===== config.mk =====
export PLATFORM = asap7
export DESIGN_NAME = tilt_calib_ctrl
export DESIGN_NICKNAME = d
export VERILOG_FILES = /design/src/rtl/tilt_calib_ctrl.sv
export SDC_FILE = /design/constraint.sdc
export NUM_CORES = 1
export LEC_CHECK = 0
export BUFFER_PORTS_ARGS = -buffer_cell BUFx2_ASAP7_75t_R
export CORE_ASPECT_RATIO = 1.2
export CORE_MARGIN = 1
export CORE_UTILIZATION = 55
export CORNER = TC
export CTS_CLUSTER_DIAMETER = 40
export DETAILED_ROUTE_END_ITERATION = 16
export PLACE_DENSITY_LB_ADDON = 0.12
export SLEW_MARGIN = 15
export SYNTH_ARGS = -nofsm -noshare
export SYNTH_HDL_FRONTEND = slang
export SYNTH_SLANG_ARGS = --single-unit
export TNS_END_PERCENT = 50

===== constraint.sdc =====
# times in ps, capacitances in fF
create_clock -name clk -period 880 [get_ports clk]
set_clock_uncertainty 15 [all_clocks]
set_input_delay 132 -clock clk [delete_from_list [all_inputs] [get_ports clk]]
set_output_delay 132 -clock clk [all_outputs]
set_load 2 [all_outputs]

===== src/rtl/tilt_calib_ctrl.sv =====
// tilt_calib_ctrl: X-axis zero-offset calibration, offset correction and watchdog.
// Define TILT_IIR_EN to low-pass filter tilt_out with a 1/4 coefficient.
module tilt_calib_ctrl #(
  parameter int CAL_SHIFT      = 4,
  parameter int DEAD_ZONE      = 64,
  parameter int TIMEOUT_CYCLES = 50_000_000
) (
  input  logic               clk,
  input  logic               reset_n,
  input  logic               start_cal,
  input  logic               data_update,
  input  logic signed [15:0] data_x,
  output logic               cal_busy,
  output logic               cal_done,
  output logic signed [15:0] offset,
  output logic signed [15:0] tilt_out,
  output logic               tilt_valid,
  output logic [1:0]         dir,
  output logic               stale
);
  localparam int AW = 16 + CAL_SHIFT;
  localparam int CW = CAL_SHIFT + 1;
  localparam int WW = $clog2(TIMEOUT_CYCLES + 1);
  localparam logic [CW-1:0] LAST = CW'((1 << CAL_SHIFT) - 1);
  localparam logic [WW-1:0] WD_MAX = WW'(TIMEOUT_CYCLES);
  localparam logic [WW-1:0] WD_TRIP = WW'(TIMEOUT_CYCLES - 1);

  typedef enum logic [1:0] {IDLE, CAL, LOAD, RUN} state_t;
  state_t state, state_n;

  logic                 upd_q;
  logic                 sample;
  logic                 active;
  logic                 timeout;
  logic                 cal_smp;
  logic                 run_smp;
  logic                 cap_v;
  logic [CW-1:0]        cnt;
  logic [WW-1:0]        wd;
  logic signed [AW-1:0] acc;
  logic signed [15:0]   cap;
  logic signed [15:0]   tnew;
  logic signed [17:0]   diff;

  function automatic logic signed [15:0] sat(
    input logic signed [17:0] v
  );
    if (v > 18'sd32767) return 16'sh7fff;
    if (v < -18'sd32768) return 16'sh8000;
    return v[15:0];
  endfunction

  function automatic logic [1:0] dir_of(
    input logic signed [15:0] v
  );
    if (int'(v) > DEAD_ZONE) return 2'b01;
    if (int'(v) < -DEAD_ZONE) return 2'b10;
    return 2'b00;
  endfunction

  assign sample  = data_update & ~upd_q;
  assign active  = (state == CAL) || (state == RUN);
  assign cal_smp = (state == CAL) && sample;
  assign run_smp = (state == RUN) && sample && !start_cal;
  assign timeout = active && !sample && (wd == WD_TRIP)
                && !((state == RUN) && start_cal);
  assign diff    = {{2{cap[15]}}, cap}
                 - {{2{offset[15]}}, offset};

`ifdef TILT_IIR_EN
  logic signed [15:0] d_sat;
  logic signed [17:0] d_ext;
  logic signed [17:0] t_ext;
  logic signed [17:0] step;
  assign d_sat = sat(diff);
  assign d_ext = {{2{d_sat[15]}}, d_sat};
  assign t_ext = {{2{tilt_out[15]}}, tilt_out};
  assign step  = (d_ext - t_ext) >>> 2;
  assign tnew  = sat(t_ext + step);
`else
  assign tnew = sat(diff);
`endif

  always_ff @(posedge clk) begin
    if (!reset_n) state <= CAL;
    else          state <= state_n;
  end

  always_comb begin
    state_n = state;
    unique case (state)
      IDLE: if (start_cal) state_n = CAL;
      CAL: begin
        if (timeout) state_n = IDLE;
        else if (cal_smp && cnt == LAST) state_n = LOAD;
      end
      LOAD: state_n = RUN;
      RUN:  if (start_cal) state_n = CAL;
      default: state_n = IDLE;
    endcase
  end

  always_ff @(posedge clk) begin
    if (!reset_n) begin
      upd_q      <= 1'b0;
      cnt        <= '0;
      wd         <= '0;
      acc        <= '0;
      cap        <= '0;
      cap_v      <= 1'b0;
      cal_busy   <= 1'b1;
      cal_done   <= 1'b0;
      offset     <= '0;
      tilt_out   <= '0;
      tilt_valid <= 1'b0;
      dir        <= 2'b00;
      stale      <= 1'b0;
    end else begin
      upd_q      <= data_update;
      tilt_valid <= 1'b0;
      cap_v      <= run_smp;
      if (run_smp) cap <= data_x;
      if (!active || sample || state_n != state) wd <= '0;
      else if (wd != WD_MAX) wd <= wd + 1'b1;
      if (cal_smp || run_smp) stale <= 1'b0;
      if (cal_smp) begin
        acc <= acc + {{CAL_SHIFT{data_x[15]}}, data_x};
        cnt <= cnt + 1'b1;
      end
      if (cap_v && state == RUN && !start_cal) begin
        tilt_out   <= tnew;
        dir        <= dir_of(tnew);
        tilt_valid <= 1'b1;
      end
      if (timeout) begin
        stale <= 1'b1;
        dir   <= 2'b00;
        if (state == CAL) begin
          acc      <= '0;
          cnt      <= '0;
          cal_busy <= 1'b0;
        end
      end
      if (start_cal && (state == IDLE || state == RUN)) begin
        cal_busy <= 1'b1;
        dir      <= 2'b00;
        acc      <= '0;
        cnt      <= '0;
      end
      if (start_cal && state == IDLE) stale <= 1'b0;
      if (state == LOAD) begin
        // upper slice of the sum is the floor-rounded mean
        offset   <= acc[CAL_SHIFT +: 16];
        cal_done <= 1'b1;
        cal_busy <= 1'b0;
        acc      <= '0;
        cnt      <= '0;
`ifdef TILT_IIR_EN
        tilt_out <= '0;
`endif
      end
    end
  end
endmodule


==> flow_summary.ini, run 1 <==
[outcome]
status = completed

[timing]
setup_violations = 0
fmax_mhz = 1427
period_needed_ps = 700.9
drv_slew = 0
relSlewSlack_pct = 46.68
tightestPinTransition_ps = 170.6
rsz0062_at_grt = no
hold_viol = 0
fin_crit_sh_pct = 79.65
fin_setup_tns_ps = 0

[die]
initial_utilization_pct = 55.91
top_level_ports = 58
core_area_sq_um = 172.3
die_x_um = 14.08
die_h_um = 16.50
die-area_sq_um = 232.3
rows = 53

[clock_tree]
cts_made_buffers = 9
cts_tree = built
clk_path_buf_depth = 2
clk_pin_slew_ps = 34
cts_resized = 0
postCtsSetupBuffers = 0
clockRootBuffer = BUFx4
clk_latency_ps = 71
postCtsHoldBufs = 0
cts.sink_count = 109
htree_levels = 3

[drt]
wl_per_cell_um = 1.983
firstDrtPassIters = 3
postRouteAntennaNets = 0
dr.first_iter.drc_count = 147
viasPerCell = 7.383
via_count = 6711
route.m3.wl_um = 910
m4_length_um = 129
drt-total-wl_um = 1803
drc = 0
wirelength_m2_um = 718

[power]
power_frac_comb_pct = 15.1
irDropWorstVdd_uv = 887.2
power_w = 0.0002893
clkPwrFrac_pct = 31.7
power.density_nw_per_um2 = 2795
swShare_pct = 28.61
p_int_w = 0.0002064
switchingPower_w = 0.00008276
power_frac_seq_pct = 53.2
power.leakage_nw = 100.6

[finish]
nFillCells = 965
layout-drive-gt1-share_pct = 37.48
area_growth_pct = 7.430
final_util_pct = 60.06
fin_cells = 909
insertedDiodeCount = 0
final_nets = 822

[worst_setup_path]
max_stage_delay_ps = 125
critPathMaxFanout = 10
cp-start-kind = flop
reg2reg_depth = 16
worst-path-buf-inv = 0
crit_start = offset[6]
cp-end-kind = flop
slowest_stage = FAx1
critPathTopFamily = simple AND/OR/NAND/NOR gates
required_ps = 933
reg2reg_slack_ps = 179
reg2reg_from = offset[6]
worstPathCellList = XOR2x2, NOR2x1, AND3x1, AOI211x1, NAND2x1, AO221x1, OA31x2, OR2x2, MAJx2, FAx1, AND2x2, OR3x1, OR3x1, OR4x1, OR4x1, AO21x1
rr_endpoint = dir[1]
critPathKind = flop to flop
worstPathArrival_ps = 754

[hold_path]
min_to = tilt_out[12]
hold_depth = 1
hold_path_class = flop to flop
holdCritStartpoint = tilt_out[12]

[global_routing]
grt_use_total_pct = 9.664
grt-ovfl-total = 0
grt_start_max_net_pins = 49
grt_pass1_wl_um = 2921
grt_pass1_vias = 6302

[placed_design]
place_congestion = 0.5395
port-buffer-count = 57
dp_hpwl_um = 1367
placedCellCount = 893

[synthesis]
syn_inst = 765
synthFlopType = DFFHQNx1
async_flop_share_pct = 0
synth_nets = 789
postSynthAreaPerCell_sq_um = 0.1259
ys_types = 36
yosysWarnings = 1
yosysSeqAreaShare_pct = 32.99
ys_ff_latch = 109
synth_area_sq_um = 96.35

[run]
cap_viol_max_count = 0
-- final cells by class --
class	instances	area, sq um	share of cell area (%)
Inverter	97	4.243	4.099
Clock inverter	6	1.079	1.042
Sequential cell	109	31.78	30.71
Clock buffer	10	1.356	1.310
Tap cell	106	3.091	2.986
Timing Repair Buffer	59	4.330	4.184
Multi-Input combinational cell	522	57.62	55.67
-- synthesized netlist by cell type (9+ instances only) --
cell | n | area (sq um)
DFFHQNx1 | 109 | 31.78
INVx1 | 97 | 4.243
NAND2x1 | 65 | 5.686
OA211x2 | 64 | 7.465
AND3x1 | 50 | 4.374
OR3x1 | 49 | 4.287
BUFx2 | 37 | 2.697
AND2x2 | 34 | 2.974
XNOR2x2 | 32 | 5.132
AO21x1 | 28 | 2.449
OR2x2 | 25 | 2.187
OA21x2 | 24 | 2.449
NOR2x1 | 21 | 1.837
MAJx2 | 19 | 2.493
XOR2x2 | 16 | 2.566
OAI21x1 | 15 | 1.750
OR4x1 | 13 | 1.327
AND4x1 | 9 | 0.9185
AOI221x1 | 9 | 1.837
-- cell usage in the layout, fill, tap and decap left out, drive strengths merged, types with 3 or more instances in the layout --
| master | count |
|---|---|
| AND2 | 34 |
| AND3 | 50 |
| AND4 | 9 |
| AO21 | 28 |
| AO22 | 5 |
| AO221 | 5 |
| AOI21 | 6 |
| AOI221 | 9 |
| BUF | 69 |
| DFFHQN | 109 |
| FA | 4 |
| INV | 101 |
| MAJ | 19 |
| NAND2 | 65 |
| NOR2 | 21 |
| NOR3 | 5 |
| OA21 | 24 |
| OA211 | 64 |
| OA31 | 5 |
| OAI21 | 15 |
| OR2 | 25 |
| OR3 | 49 |
| OR4 | 13 |
| OR5 | 3 |
| XNOR2 | 32 |
| XOR2 | 16 |
-- metrics by stage --
stage,cell area [sq um],hold slack (ps),setup slack [ps]
finish,103.5,46.36,179.1
global route,103.5,47.28,154.4
CTS,103.5,46.58,181.1
detailed placement,101.1,46.00,186.4
global placement,101.1,47.10,201.5
floorplan,96.34,43.85,286.2
-- metal layers --
layer  part of all wire [%]  vias up  global-route usage [%]
M7                        0        -                       0
M6                        0        0                       0
M5                      2.5        0                   2.754
M4                      7.2       38                   1.795
M3                       50      269                   20.27
M2                       40     3706                   22.03
M1                        -     2698                       -
-- how the worst max path moves through the flow --
stage                   to  slack, ps  cells past startpoint
global placement    dir[1]        202                     15
finish              dir[1]        179                     16
CTS                 dir[1]        181                     16
global route        dir[1]        154                     16
floorplan           dir[1]        286                     17
detailed placement  dir[1]        186                     16
-- logic make-up after synthesis --
family                     after synthesis  share of synthesized area [%]
and+or+nand+nor                        278                          26.26
AOI/OAI and AO/OA                      173                          22.12
buffers and inverters                  134                          7.203
DFF                                    109                          32.99
xor gates and xnor gates                48                          7.990
adders and majority gates               23                          3.435
-- power by group through the flow --
stage           clock, W  sequential, W  combinational (W)
2_1_floorplan          0       0.000159          0.0000394
3_3_place_gp           0       0.000160          0.0000430
3_5_place_dp           0       0.000160          0.0000435
4_1_cts        0.0000930       0.000154          0.0000437
5_1_grt        0.0000969       0.000154          0.0000458
6_report       0.0000918       0.000154          0.0000437
-- registers in the layout, summed over array words and instances (netlist names), 2 cells and up --
name / count
wd: 26
acc: 20
cap: 16
offset: 16
tilt_out: 16
cnt: 5
dir: 2
state: 2
No activity file was read; power rests on OpenSTA's default activity.
==> run 2, diff against run 1 <==
- ABC_AREA: unset -> 1
- clock period: 880 -> 620 ps (I/O delays scaled with it)
==> run 2 against run 1 <==
- sequential power rose by 41%
- die area rose by 11%
- largest power group unchanged
- first-iteration DRC count fell by 48%
- global-route usage fell by 0.15 points
- highest routed layer unchanged
==> flow_summary.ini, run 2 <==
[finish]
nFillCells = 1079
insertedDiodeCount = 0
multi_input_area_sq_um = 66.85
final_cell_mix = 156 x INVx1, 109 x DFFHQNx1, 78 x OA21x2, 73 x AOI21x1, 68 x NAND2x1
top_register = wd
final_nets = 969
largest_reg_flops = 26
layout-drive-gt1-share_pct = 33.72
area_growth_pct = 7.432
seq_area_sq_um = 31.78
largest_registers = wd (26), acc (20)
layout_commonest_cell = INVx1
fin_cells = 1061

[synthesis]
synth_area_leaders = DFFHQNx1 29%, AOI21x1 7.9%, OA21x2 7.4%
yosysSeqAreaShare_pct = 29.35
syn_inst = 894
postSynthAreaPerCell_sq_um = 0.1211
ys_types = 38
synthFlopType = DFFHQNx1
synth_area_sq_um = 108.3
synthTopCellsByCount = 156 x INVx1, 109 x DFFHQNx1, 78 x OA21x2
yosys.area.top_type_share_pct = 29.35
ys_ff_latch = 109
synth.most_common_cell = INVx1
synth_nets = 918
yosys.area.top_type = DFFHQNx1
yosysWarnings = 1
async_flop_share_pct = 0

[die]
die-area_sq_um = 257.2
initial_utilization_pct = 56.20
rows = 56
top_level_ports = 58
die_h_um = 17.37
core_area_sq_um = 192.7
die_x_um = 14.81

[placed_design]
dp_slack_ps = 31.69
port-buffer-count = 57
place_congestion = 0.5901
dp_hpwl_um = 1580
placedCellCount = 1046

[drt]
firstDrtPassIters = 5
drc = 0
drt-total-wl_um = 1935
wl_per_cell_um = 1.824
viasPerCell = 6.701
via_count = 7110
dr.first_iter.drc_count = 76
postRouteAntennaNets = 0

[worst_setup_path]
critPathMaxFanout = 8
cp-start-kind = flop
required_ps = 659
critPathKind = flop to flop
worstPathArrival_ps = 632
cp-end-kind = flop

[timing]
period_needed_ps = 592.3
relSlewSlack_pct = 42.91
tightestPinTransition_ps = 182.7
fin_setup_tns_ps = 0
fin_crit_sh_pct = 95.54
fmax_mhz = 1688
setup_violations = 0
hold_viol = 0
rsz0062_at_grt = no
drv_slew = 0
setup_slack_ps = 27.66

[clock_tree]
clk_latency_ps = 71
clk_pin_slew_ps = 35
clk_path_buf_depth = 2
postCtsHoldBufs = 0
cts.sink_count = 109
postCtsSetupBuffers = 0
cts_tree = built
cts_made_buffers = 9
cts_resized = 0
htree_levels = 3
clockRootBuffer = BUFx4

[power]
power_w = 0.0004256
power.leakage_nw = 116.6
irDropWorstVdd_uv = 1331
power_frac_seq_pct = 51.0
power.density_nw_per_um2 = 3659
power_frac_comb_pct = 18.9
swShare_pct = 30.43
p_int_w = 0.0002960
clkPwrFrac_pct = 30.1
switchingPower_w = 0.0001295

[hold_path]
hold_path_class = input pin to flop

[outcome]
status = completed

[global_routing]
grt_start_max_net_pins = 38
grt-ovfl-total = 0
grt_pass1_vias = 6819
grt_pass1_wl_um = 3159
grt_use_total_pct = 9.516

[run]
cap_viol_max_count = 0
==> run 2: changes by cell type in the layout (fill, tap and decap cells not counted), moves of 22 or more <==
cell,previous run,this run
AND3x1,50,12
AOI21x1,6,73
INVx1,97,156
NOR2x1,21,65
OA211x2,64,5
OA21x2,24,78
OAI21x1,15,53
OR2x2,25,3
OR3x1,49,16
XOR2x2,16,39
==> run 2: worst paths after layout <==
| check | slack (ps) | from | end | depth (start not counted) |
|---|---|---|---|---|
| setup / recovery | 28 | offset[9] | dir[0] | 18 |
| hold / removal | 25 | data_update | upd_q | 2 |
| setup reg to reg | 28 | offset[9] | dir[0] | 18 |
| hold reg to reg | 38 | offset[15] | offset[15] | 1 |
==> run 2: cells by family after synthesis <==
family,after synthesis,synth area share [%]
AOI/OAI and AO/OA,266,26.82
xor gates and xnor gates,65,9.641
adders and majority gates,6,0.9964
buffers and inverters,189,8.913
DFF,109,29.35
and+or+nand+nor,259,24.28
==> run 2: layer usage <==
| metal | global-route usage [%] | wire length (um) | vias up |
|---|---|---|---|
| M7 | 0 | 0 | - |
| M2 | 22.02 | 791 | 3899 |
| M4 | 1.793 | 118 | 40 |
| M5 | 2.674 | 53 | 0 |
| M1 | - | - | 2930 |
| M3 | 19.72 | 971 | 241 |
| M6 | 0 | 0 | 0 |
==> run 2: critical path, stage by stage (launching register included) <==
cell and delay (ps):
DFFHQNx1 67, XOR2x2 50, INVx1 18, NAND2x1 23, NOR2x1 20, AOI21x1 16, OAI21x1 21, AND2x2 28
OA21x2 26, FAx1 81, AND2x2 51, INVx1 20, BUFx3 31, OA21x2 27, AOI211x1 11, AND5x1 33
NOR2x1 12, OAI21x1 11, AOI21x1 12
==> run 2: final cells by class <==
class,instances,share of cell area (%)
multi-input cells,596,57.46
repair buffers,66,4.299
clock buffers,10,1.166
inverters,163,6.266
flip-flops and latches,109,27.32
clock inverters,5,0.6768
well taps,112,2.807
==> run 2: power by group through the flow <==
stage	combinational (W)	clock (W)	sequential, W
final	0.0000803	0.000128	0.000217
after global routing	0.0000840	0.000135	0.000217
after CTS	0.0000804	0.000129	0.000217
after detailed placement	0.0000801	0	0.000227
after global placement	0.0000791	0	0.000226
after floorplan	0.0000716	0	0.000226
==> run 2: per-stage QoR <==
step	instance area (sq um)	hold slack [ps]	utilization (%)
6_report	116.3	24.58	60.37
5_1_grt	116.3	19.73	60.37
4_1_cts	116.3	21.94	60.37
3_5_place_dp	114.2	39.78	59.26
3_3_place_gp	114.2	38.35	59.26
2_1_floorplan	108.3	36.38	-
